File: src/rtl/rr_arbiter_4.sv
`default_nettype none
// ============================================================================
// Module      : rr_arbiter_4
// Description : 4-requester round-robin arbiter with registered one-hot grant.
//               Define RR_ARB_TIMEOUT_EN to preempt owners after HOLD_MAX
//               cycles while another request is pending.
// Revision    : 1.0 - initial release
// ============================================================================
module rr_arbiter_4 #(
  parameter int HOLD_MAX = 8,
  parameter int CNT_W    = 8
) (
  input  logic       clk,
  input  logic       rst_n,
  input  logic       en,
  input  logic [3:0] req,
  output logic [3:0] gnt,
  output logic       gnt_valid,
  output logic       gnt_chg
);

  localparam logic [0:0]       C_ST_IDLE   = 1'b0;
  localparam logic [0:0]       C_ST_GRANT  = 1'b1;
  localparam logic [CNT_W-1:0] C_HOLD_LAST = CNT_W'(HOLD_MAX - 1);

  logic [0:0]       r_state;
  logic [3:0]       r_gnt;
  logic [1:0]       r_ptr;
  logic [CNT_W-1:0] r_hold_cnt;
  logic             r_chg;

  logic [0:0]       w_state_nxt;
  logic [3:0]       w_gnt_nxt;
  logic [1:0]       w_ptr_nxt;
  logic [CNT_W-1:0] w_hold_nxt;
  logic             w_win_any;
  logic [1:0]       w_win_idx;
  logic             w_own_req;
  logic             w_issue;

  // Scan from r_ptr upward with wrap; descending loop lets the lowest offset win.
  always_comb begin
    logic [1:0] v_idx;
    w_win_any = 1'b0;
    w_win_idx = r_ptr;
    for (int k = 3; k >= 0; k--) begin
      v_idx = r_ptr + 2'(k);
      if (req[v_idx]) begin
        w_win_any = 1'b1;
        w_win_idx = v_idx;
      end
    end
  end

  assign w_own_req = |(r_gnt & req);

  // State register
  always_ff @(posedge clk or negedge rst_n) begin
    if (!rst_n) begin
      r_state    <= C_ST_IDLE;
      r_gnt      <= 4'b0000;
      r_ptr      <= 2'd0;
      r_hold_cnt <= '0;
      r_chg      <= 1'b0;
    end else begin
      r_state    <= w_state_nxt;
      r_gnt      <= w_gnt_nxt;
      r_ptr      <= w_ptr_nxt;
      r_hold_cnt <= w_hold_nxt;
      r_chg      <= (w_gnt_nxt != r_gnt);
    end
  end

  // Next-state logic
  always_comb begin
    w_state_nxt = r_state;
    w_gnt_nxt   = r_gnt;
    w_ptr_nxt   = r_ptr;
    w_hold_nxt  = r_hold_cnt;
    w_issue     = 1'b0;
    case (r_state)
      C_ST_IDLE: begin
        w_issue = en && w_win_any;
      end
      C_ST_GRANT: begin
        if (r_hold_cnt != C_HOLD_LAST) begin
          w_hold_nxt = r_hold_cnt + CNT_W'(1);
        end
        if (!w_own_req) begin
          if (en && w_win_any) begin
            w_issue = 1'b1;
          end else begin
            w_state_nxt = C_ST_IDLE;
            w_gnt_nxt   = 4'b0000;
          end
        end else begin
`ifdef RR_ARB_TIMEOUT_EN
          // ptr already sits past the owner, so the scan reaches it last.
          if ((r_hold_cnt == C_HOLD_LAST) && en && (|(req & ~r_gnt))) begin
            w_issue = 1'b1;
          end
`else
          w_issue = 1'b0;
`endif
        end
      end
      default: begin
        w_state_nxt = C_ST_IDLE;
        w_gnt_nxt   = 4'b0000;
      end
    endcase
    if (w_issue) begin
      w_state_nxt = C_ST_GRANT;
      w_gnt_nxt   = 4'b0001 << w_win_idx;
      w_ptr_nxt   = w_win_idx + 2'd1;
      w_hold_nxt  = '0;
    end
  end

  // Output logic
  always_comb begin
    gnt       = r_gnt;
    gnt_valid = (r_state == C_ST_GRANT);
    gnt_chg   = r_chg;
  end

endmodule
`default_nettype wire

File: config.mk
export PLATFORM = asap7
export DESIGN_NAME = rr_arbiter_4
export DESIGN_NICKNAME = d
export VERILOG_FILES = /design/src/rtl/rr_arbiter_4.sv
export SDC_FILE = /design/constraint.sdc
export NUM_CORES = 1
export LEC_CHECK = 0
export ABC_AREA = 1
export BUFFER_PORTS_ARGS = -buffer_cell BUFx2_ASAP7_75t_R
export CAP_MARGIN = 15
export CORE_UTILIZATION = 58
export CORNER = WC
export DETAILED_ROUTE_END_ITERATION = 6
export GPL_ROUTABILITY_DRIVEN = 0
export PLACE_DENSITY = 0.81
export SYNTH_ARGS = -nofsm -noshare
export SYNTH_HDL_FRONTEND = slang
export SYNTH_SLANG_ARGS = --single-unit
File: constraint.sdc
# times in ps, capacitances in fF
create_clock -name clk -period 560 [get_ports clk]
set_input_delay 84 -clock clk [delete_from_list [all_inputs] [get_ports clk]]
set_output_delay 84 -clock clk [all_outputs]
set_load 1 [all_outputs]
==> impl_metrics.json, run 1 <==
{
  "power_report.internal_total_mw": 0.0712,
  "cts-root-buf": "BUFx2",
  "grt_use_m3": 0.130,
  "sequential_share_of_the_synthesized_area": 0.210,
  "fp.coreArea_um2": 23.9,
  "htreeDepth": 1,
  "routed-via-count": 1006,
  "synth.lib_cells_used.distinct": 24,
  "synth_top_cell_by_area": "DFFASRHQNx1",
  "netlist_instances": 116,
  "outcome": "finished clean",
  "worst_slew_margin_rel": 0.699,
  "power_frac_seq": 0.137,
  "m4WireLength_um": 16,
  "cp.arrival_ps": 562,
  "layout.nets": 146,
  "clk_path_buf_depth": 2,
  "critPathCapture": "gnt_chg",
  "report.power.total_mw": 0.172,
  "final_period_minus_worst_setup_slack_ps": 536,
  "route.final.wire_length_um": 230,
  "main_combinational_cell_family_by_area_after_synthesis": "simple AND/OR/NAND/NOR gates",
  "grt_overflow": 0,
  "yosys_register_bits": 8,
  "die_w_um": 6.99,
  "critical_path.max_fanout": 15,
  "synth_top_area_share": 0.210,
  "clkSlewWorstSetupHoldPaths_ps": 24,
  "pin_count": 13,
  "reg2reg_slack_ps": 24,
  "clkLatencyLatePin_ps": 55,
  "min-delay-path-class": "in -> async",
  "crit_slowest_cell": "DFFASRHQNx1",
  "layout-area-overhead-vs-synth_pct": 14.7,
  "cts_setup_buffers": 0,
  "synth.top_cells.by_area": "DFFASRHQNx1 (21%), OAI21x1 (14%), AOI21x1 (9.7%), NAND2x1 (8.5%), NOR2x1 (8.5%)",
  "cts_hold_bufs": 0,
  "power_density_over_the_cells_mw_per_mm2": 10400,
  "reg2reg_depth": 14,
  "layout.cell_area.non_filler_um2": 16.6,
  "power_switching_share": 0.585,
  "regToRegStartpoint": "r_ptr[0]",
  "die_h_um": 6.99,
  "total_stage_count_of_the_critical_path": 14,
  "post_synth_and_or_nand_nor_area_fraction": 0.371,
  "count_of_maximum_capacitance_violations": 0,
  "cp-end-kind": "flop",
  "setup-tns-final_ps": 0,
  "diodes": 0,
  "rsz_0062_raised_after_global_routing": "no",
  "ir_drop_v": 0.00730,
  "die_area_um2": 48.9,
  "timing.critical_path.from_type": "flop",
  "netlist_area_um2": 14.4,
  "start_util": 0.605,
  "top_usage_layer": "M2",
  "aggregate_global_route_resource_usage": 0.0656,
  "yosys.area_share.xor_xnor": 0.0121,
  "total_m3_wirelength_after_detailed_routing_um": 116,
  "cts_tree": "done",
  "cts_made_buffers": 3,
  "critPathLaunch": "r_ptr[0]",
  "netsw_mw": 0.101,
  "post_route_cells_drive_above_1_share": 0.263,
  "place_area_um2": 16.3,
  "setup.worst_path.class": "reg -> reg",
  "total_number_of_yosys_warnings": 1,
  "avgSynthCellArea_um2": 0.125,
  "hpwl_um": 202,
  "path_delay_family": "simple AND/OR/NAND/NOR gates",
  "finalSetupViolCount": 0,
  "timing.critical_path.buf_inv": 4,
  "clock.fmax_ghz": 1.87,
  "synth_compound_area_frac": 0.287,
  "route.detailed.vias_per_inst": 5.82,
  "via_count_of_the_first_global_routing_pass": 1001,
  "largest_net_degree_at_the_start_of_global_routing": 16,
  "fin_worst_skew_ps": 3.21,
  "logic_pwr_share": 0.812,
  "dr_pass1_iterations": 2,
  "power.static_leakage_nw": 149,
  "timing.critical_path.slowest_cell_delay_ps": 93,
  "cts.sinks": 8,
  "post_drt_wl_per_cell_um": 1.33,
  "placement.io_buffers": 12,
  "hold_viol_final": 0,
  "timing.critical_path.required_ps": 586,
  "critical_path.most_common_cell": "NAND2x2",
  "rows": 18,
  "synth-adder-area-share": 0,
  "m2_routed_wirelength_after_detailed_routing_um": 86,
  "crit-reg2reg-capture": "gnt_chg",
  "min_period_over_period": 0.957,
  "remaining_drc_errors": 0,
  "grt_pass1_wl_um": 421,
  "power.share.clock": 0.051,
  "m4_track_demand_over_resource_in_global_routing": 0.0135,
  "antenna_violating_nets_post_route": 0,
  "gr-usage-m2": 0.147,
  "crit_path_cell_trace": "BUFx10 > INVx8 > NAND2x2 > AOI21x1 > NOR2x1 > NAND2x2 > INVx4 > NAND3x2 > NAND2x1 > AOI21x1 > INVx2 > OAI21x1 > NOR2x1 > NAND2x2",
  "timing_max_transition_violations_final": 0,
  "drt_iter0_markers": 7,
  "timing_worst_slew_pin_value_ps": 96.4
}
[stage by stage]
stage | cells | setup slack (ps) | hold WS (ps) | utilization
6_report | 173 | 24.2 | 25.4 | 0.694
4_1_cts | 173 | 21.3 | 25.2 | 0.692
3_5_place_dp | 170 | 24.4 | 87.7 | 0.683
5_1_grt | 173 | 1.50 | 24.8 | 0.694
3_3_place_gp | 170 | 30.7 | 87.5 | 0.683
2_1_floorplan | 123 | 59.7 | 55.8 | -
[what timing repair did]
item	4_1_cts	5_1_grt
gates resized for setup	0	1
endpoints found under the hold margin	0	0
setup endpoints to repair	0	1
[cell usage after synthesis]
library cell	n
NAND2x1	14
DFFASRHQNx1	8
AOI21x1	12
INVx3	1
OA21x2	1
INVx2	5
AND2x2	1
INVx1	13
NAND3x2	1
XNOR2x1	1
AO22x1	3
NAND3x1	5
NOR3x1	3
OAI21x1	17
INVx4	1
AND2x4	1
NAND2x2	6
NOR2x1	14
BUFx12f	2
AO21x1	3
TIEHIx1	1
NOR2x2	1
INVx8	1
OR2x2	1
[routing by layer]
layer	part of all wire	vias up
M7	0	-
M6	0	0
M5	0.043	0
M4	0.070	14
M3	0.50	51
M2	0.37	537
M1	-	404
[power groups by stage]
stage	clock network [mW]	logic, mW	registers (mW)
3_3_place_gp	0	0.137	0.0238
2_1_floorplan	0	0.130	0.0238
4_1_cts	0.00875	0.139	0.0236
6_report	0.00869	0.140	0.0236
3_5_place_dp	0	0.138	0.0239
5_1_grt	0.00918	0.147	0.0238
[worst min-delay path by stage]
stage | startpoint | endpoint | depth (start not counted)
after floorplan | rst_n | gnt[0] | 0
after global placement | rst_n | gnt[0] | 1
after detailed placement | rst_n | gnt[2] | 1
after CTS | rst_n | gnt_valid | 1
after global routing | rst_n | r_ptr[1] | 1
final | rst_n | r_ptr[1] | 1
[cell usage in the layout, fill, tap and decap left out]
cell and n:
OAI21x1 17, NAND2x1 14, INVx8 1, NOR2x2 1, NOR3x1 3, INVx4 1
XNOR2x1 1, INVx1 13, NAND3x1 5, OA21x2 1, BUFx2 15, NAND2x2 6
AND2x2 1, DFFASRHQNx1 8, TIEHIx1 8, INVx3 1, NOR2x1 14, OR2x2 1
BUFx10 1, AND2x4 1, NAND3x2 1, AOI21x1 12, INVx2 5, AO22x1 3
AO21x1 3
[sequential cells by signal, indices dropped and copies added, names as in the netlist]
| name | cells |
|---|---|
| r_ptr | 2 |
| gnt_valid | 1 |
| gnt | 4 |
| gnt_chg | 1 |
[area by class of cell]
cell class	instances	area, um^2
fillers	137	7.30
well taps	36	1.05
tie cells	8	0.350
repair buffers	13	1.08
flip-flops and latches	8	3.03
multi-input cells	84	9.68
clock buffers	3	0.219
inverters	21	1.17
[cell families (layout without fill, tap and decap cells)]
logic type	count (synthesis)	after routing
xor gates and xnor gates	1	1
DFF	8	8
AOI/OAI and AO/OA	36	36
buffers and inverters	23	37
and+or+nand+nor	47	47
other	1	8
No activity file was read; power rests on OpenSTA's default activity.
==> inputs of run 2 (changes only) <==
- CORE_UTILIZATION: 58 -> 60
- CTS_BUF_LIST: not set -> BUFx4_ASAP7_75t_R BUFx8_ASAP7_75t_R
- PLACE_DENSITY: 0.81 -> 0.83
==> run 2 against run 1 <==
Effect of this change:
- global-route usage is 0.29 points higher
- cell area is 1.1% higher
- routed wire length is 7.0% higher
- die area is 2.4% lower
- cell count is 0.58% higher
- combinational power hardly changed
- sequential power hardly changed
- first-iteration DRC count is 43% higher
- critical path type unchanged
- highest routed layer unchanged
==> impl_metrics.json, run 2 (synthesis results as in run 1) <==
{
  "hold_viol_final": 0,
  "die_w_um": 6.91,
  "drt_iter0_markers": 10,
  "power.share.clock": 0.068,
  "grt_pass1_wl_um": 421,
  "post_cts_resized": 0,
  "post_drt_wl_per_cell_um": 1.41,
  "antenna_violating_nets_post_route": 0,
  "dp_slack_ps": 20.4,
  "rows": 17,
  "setup-tns-final_ps": 0,
  "clkSlewWorstSetupHoldPaths_ps": 19,
  "layout-area-overhead-vs-synth_pct": 16.0,
  "cts_tree": "done",
  "largest_net_degree_at_the_start_of_global_routing": 16,
  "diodes": 0,
  "htreeDepth": 1,
  "fin_ws_ps": 22.6,
  "largest_register_ffs": 4,
  "power_switching_share": 0.571,
  "min-delay-path-class": "in -> async",
  "power_density_over_the_cells_mw_per_mm2": 10600,
  "cts_made_buffers": 3,
  "timing.critical_path.from_type": "flop",
  "outcome": "finished clean",
  "layout.nets": 149,
  "cts_setup_buffers": 0,
  "dr_pass1_iterations": 2,
  "layout.cells.most_common": "OAI21x1",
  "power_report.internal_total_mw": 0.0763,
  "rsz_0062_raised_after_global_routing": "no",
  "m2_routed_wirelength_after_detailed_routing_um": 98,
  "setup.worst_path.class": "reg -> reg",
  "power_frac_seq": 0.132,
  "post_route_cells_drive_above_1_share": 0.279,
  "count_of_maximum_capacitance_violations": 0,
  "pin_count": 13,
  "cts-root-buf": "BUFx4",
  "route.final.wire_length_um": 246,
  "route.detailed.vias_per_inst": 5.90,
  "timing_worst_slew_pin_value_ps": 94.6,
  "hpwl_um": 211,
  "crit_slowest_cell": "DFFASRHQNx1",
  "via_count_of_the_first_global_routing_pass": 973,
  "cp-end-kind": "flop",
  "register_area_um2": 3.03,
  "remaining_drc_errors": 0,
  "crit_path_cell_trace": "BUFx6f > INVx8 > NAND2x2 > AOI21x1 > NOR2x1 > NAND2x2 > INVx4 > NAND3x2 > NAND2x1 > AOI21x1 > INVx2 > OAI21x1 > NOR2x1 > NAND2x2",
  "cp.arrival_ps": 575,
  "clock.fmax_ghz": 1.86,
  "aggregate_global_route_resource_usage": 0.0684,
  "critical_path.max_fanout": 15,
  "finalSetupViolCount": 0,
  "grt_overflow": 0,
  "cts_hold_bufs": 0,
  "netsw_mw": 0.102,
  "cts.sinks": 8,
  "worst_slew_margin_rel": 0.705,
  "power.static_leakage_nw": 153,
  "min_period_over_period": 0.960,
  "nFillCells": 115,
  "total_m3_wirelength_after_detailed_routing_um": 118,
  "clk_path_buf_depth": 2,
  "die_h_um": 6.91,
  "logic_pwr_share": 0.800,
  "routed-via-count": 1027,
  "placement.io_buffers": 12,
  "final_period_minus_worst_setup_slack_ps": 537,
  "timing.critical_path.required_ps": 597,
  "start_util": 0.648,
  "clkLatencyLatePin_ps": 67,
  "fp.coreArea_um2": 22.3,
  "final_cell_mix": "OAI21x1 (17), BUFx2 (15), NAND2x1 (14), NOR2x1 (14), INVx1 (13)",
  "timing_max_transition_violations_final": 0,
  "m4WireLength_um": 18,
  "fin_worst_skew_ps": 1.75,
  "ir_drop_v": 0.00529,
  "timing.critical_path.slowest_cell_delay_ps": 92,
  "critical_path.most_common_cell": "NAND2x2",
  "die_area_um2": 47.7,
  "area_taken_by_multi_input_logic_gates_um2": 9.68
}
run 2: cell count changes in the layout (fill, tap and decap cells not counted), sizes merged:
cell | before | now
BUF | 16 | 19
run 2: critical path: cells and delay by family (launching register included):
family / cells / cell delay, ps
flops: 1 / 92
compound gates: 3 / 86
simple gates: 7 / 208
buf+inv: 4 / 119
run 2: final timing paths:
| check | startpoint | slack (ps) | end | cells past startpoint |
|---|---|---|---|---|
| worst max-delay path | r_ptr[0] | 23 | gnt_chg | 14 |
| worst min-delay path | rst_n | 16 | gnt[2] | 1 |
| worst max register to register | r_ptr[0] | 23 | gnt_chg | 14 |
| worst min register to register | gnt[0] | 124 | gnt_chg | 3 |
| max in group asynchronous | rst_n | 529 | gnt_chg | 1 |
| min in group clk | en | 86 | gnt_valid | 4 |
run 2: stage by stage:
| stage | std cells | area [um^2] | hold WS, ps | util | power (mW) |
|---|---|---|---|---|---|
| global route | 174 | 16.8 | 15.0 | 0.752 | 0.186 |
| CTS | 171 | 16.5 | 16.1 | 0.742 | 0.175 |
| global placement | 168 | 16.2 | 87.0 | 0.728 | 0.161 |
| detailed placement | 168 | 16.2 | 87.3 | 0.728 | 0.162 |
| finish | 174 | 16.8 | 15.7 | 0.752 | 0.178 |
| floorplan | 123 | 14.8 | 55.8 | - | 0.154 |
run 2: final cells by class:
class | count | area share
Multi-Input combinational cell | 84 | 0.577
Sequential cell | 8 | 0.181
Timing Repair Buffer | 16 | 0.0739
Inverter | 21 | 0.0696
Tap cell | 34 | 0.0591
Tie cell | 8 | 0.0209
Clock buffer | 3 | 0.0183
run 2: power by group through the flow:
stage | combinational, mW | clock, mW | sequential, mW
floorplan | 0.130 | 0 | 0.0238
global placement | 0.137 | 0 | 0.0238
global route | 0.150 | 0.0126 | 0.0239
detailed placement | 0.139 | 0 | 0.0238
finish | 0.143 | 0.0121 | 0.0236
CTS | 0.139 | 0.0121 | 0.0236
run 2: routing by layer:
| layer | share of wire | global-route usage | vias to the layer above |
|---|---|---|---|
| M1 | - | - | 411 |
| M2 | 0.40 | 0.154 | 554 |
| M3 | 0.48 | 0.130 | 51 |
| M4 | 0.073 | 0.0274 | 11 |
| M5 | 0.041 | 0.0236 | 0 |
| M6 | 0 | 0 | 0 |
| M7 | 0 | 0 | - |
==> inputs of run 3 (changes only) <==
- CORE_UTILIZATION: 60 -> 54
- PLACE_DENSITY: 0.83 -> 0.79
- SKIP_LAST_GASP: not set -> 1
- clock period: 560 -> 489 ps (I/O delays scaled with it)
==> run 3 against run 2 <==
Effect of this change:
- the flow now finishes with violations (setup timing)
- worst setup slack got worse by 39 ps
- non-clock buffer count up 28
- cell count rose by 17%
- critical path type unchanged
- largest power group unchanged
- highest routed layer unchanged
==> impl_metrics.json, run 3 (synthesis results as in run 1) <==
{
  "outcome": "finished with violations",
  "violations": "setup timing",
  "final_period_minus_worst_setup_slack_ps": 506,
  "nFillCells": 138,
  "cts_hold_bufs": 0,
  "grt_overflow": 0,
  "count_of_maximum_capacitance_violations": 0,
  "fin_worst_skew_ps": 1.76,
  "regToRegStartpoint": "r_ptr[0]",
  "critical_path.max_fanout": 6,
  "pin_count": 13,
  "diodes": 0,
  "power_switching_share": 0.518,
  "m4WireLength_um": 25,
  "dr_pass1_iterations": 2,
  "timing_worst_slew_pin_value_ps": 75.4,
  "layout.cells.most_common": "BUFx2",
  "hpwl_um": 244,
  "timing.critical_path.from_type": "flop",
  "htreeDepth": 1,
  "clkSlewWorstSetupHoldPaths_ps": 19,
  "fp.coreArea_um2": 24.9,
  "clkLatencyLatePin_ps": 66,
  "die_w_um": 7.17,
  "power.static_leakage_nw": 198,
  "place_area_um2": 18.1,
  "dp_slack_ps": -15.9,
  "setup.worst_path.class": "reg -> reg",
  "timing.critical_path.required_ps": 526,
  "area_taken_by_multi_input_logic_gates_um2": 10.0,
  "hold_viol_final": 0,
  "power_density_over_the_cells_mw_per_mm2": 13000,
  "via_count_of_the_first_global_routing_pass": 1152,
  "grt_pass1_wl_um": 516,
  "layout-area-overhead-vs-synth_pct": 35.1,
  "drt_iter0_markers": 21,
  "cts_made_buffers": 3,
  "rsz_0062_raised_after_global_routing": "yes",
  "power_frac_seq": 0.104,
  "logic_pwr_share": 0.842,
  "setup-tns-final_ps": -25.8,
  "remaining_drc_errors": 0,
  "report.power.total_mw": 0.253,
  "clock.fmax_ghz": 1.98,
  "register_area_um2": 3.03,
  "crit-reg2reg-capture": "gnt_chg",
  "cts-root-buf": "BUFx4",
  "routed-via-count": 1154,
  "die_area_um2": 51.4,
  "aggregate_global_route_resource_usage": 0.0799,
  "route.final.wire_length_um": 309,
  "total_m3_wirelength_after_detailed_routing_um": 168,
  "layout.cell_area.non_filler_um2": 19.5,
  "largest_register_ffs": 4,
  "finalSetupViolCount": 3,
  "cts.sinks": 8,
  "largest_net_degree_at_the_start_of_global_routing": 9,
  "route.detailed.vias_per_inst": 5.66,
  "cts_tree": "done",
  "reg2reg_depth": 13,
  "reg2reg_slack_ps": -17,
  "power.share.clock": 0.054,
  "ir_drop_v": 0.00633,
  "start_util": 0.580,
  "min_period_over_period": 1.03,
  "worst_slew_margin_rel": 0.764,
  "m2_routed_wirelength_after_detailed_routing_um": 108,
  "post-route-util": 0.783,
  "netsw_mw": 0.131,
  "fin_ws_ps": -16.6,
  "antenna_violating_nets_post_route": 0,
  "clk_path_buf_depth": 2,
  "rows": 18,
  "placement.io_buffers": 12,
  "final_cell_mix": "BUFx2 (31), OAI21x1 (17), INVx1 (13), NOR2x1 (13), AOI21x1 (12)",
  "die_h_um": 7.17,
  "timing_max_transition_violations_final": 0,
  "power_report.internal_total_mw": 0.122,
  "cp.arrival_ps": 543,
  "min-delay-path-class": "in -> async",
  "post_drt_wl_per_cell_um": 1.51,
  "post_route_cells_drive_above_1_share": 0.429,
  "cp-end-kind": "flop",
  "layout.nets": 177
}
==> run 3: layout make-up <==
type                            instances  share of cell area
Clock buffer                            3              0.0157
Multi-Input combinational cell         84               0.515
Timing Repair Buffer                   44               0.183
Inverter                               21              0.0597
Tap cell                               36              0.0538
Tie cell                                8              0.0179
Sequential cell                         8               0.155
==> run 3: per-stage QoR <==
| stage | hold WS, ps | std cells |
|---|---|---|
| 2_1_floorplan | 45.1 | 123 |
| 3_3_place_gp | 76.6 | 193 |
| 3_5_place_dp | 76.7 | 193 |
| 4_1_cts | 5.72 | 202 |
| 5_1_grt | 4.34 | 204 |
| 6_report | 5.43 | 204 |
==> run 3: what timing repair did <==
action,in CTS,in global routing
hold endpoints to repair,0,0
endpoints found under the setup margin,3,6
setup buffers,5,2
resized for setup,10,3
cloned,1,0
pin swaps,13,7
==> run 3: how the worst max path moves through the flow <==
stage	start	endpoint	slack, ps
2_1_floorplan	r_ptr[0]	gnt_chg	-11
3_3_place_gp	r_ptr[0]	gnt_chg	-13
3_5_place_dp	r_ptr[0]	gnt_chg	-16
4_1_cts	r_ptr[0]	gnt_chg	-14
5_1_grt	r_ptr[0]	gnt_chg	-33
6_report	r_ptr[0]	gnt_chg	-17
==> run 3: worst max-delay path, stage by stage, from the launching register on <==
cell and delay [ps]:
DFFASRHQNx1 105, BUFx6f 45, XNOR2x1 43, BUFx3 40, NOR2x1 20, NOR2x1 23
NAND2x2 38, NAND3x2 23, BUFx3 30, AOI21x1 23, NAND3x1 22, OAI21x1 15
NOR2x1 29, NAND2x2 20
==> run 3: metal layers <==
layer  vias to the layer above  global-route usage  part of all wire
M6                           0                   0                 0
M3                          61               0.181              0.54
M4                          14              0.0240             0.081
M7                           -                   0                 0
M1                         465                   -                 -
M5                           0              0.0203             0.023
M2                         614               0.159              0.35
==> run 3: power by group through the flow <==
stage | registers, mW | logic, mW | clock network [mW]
finish | 0.0264 | 0.213 | 0.0137
floorplan | 0.0273 | 0.149 | 0
global route | 0.0268 | 0.222 | 0.0146
global placement | 0.0261 | 0.190 | 0
CTS | 0.0264 | 0.207 | 0.0137
detailed placement | 0.0262 | 0.193 | 0
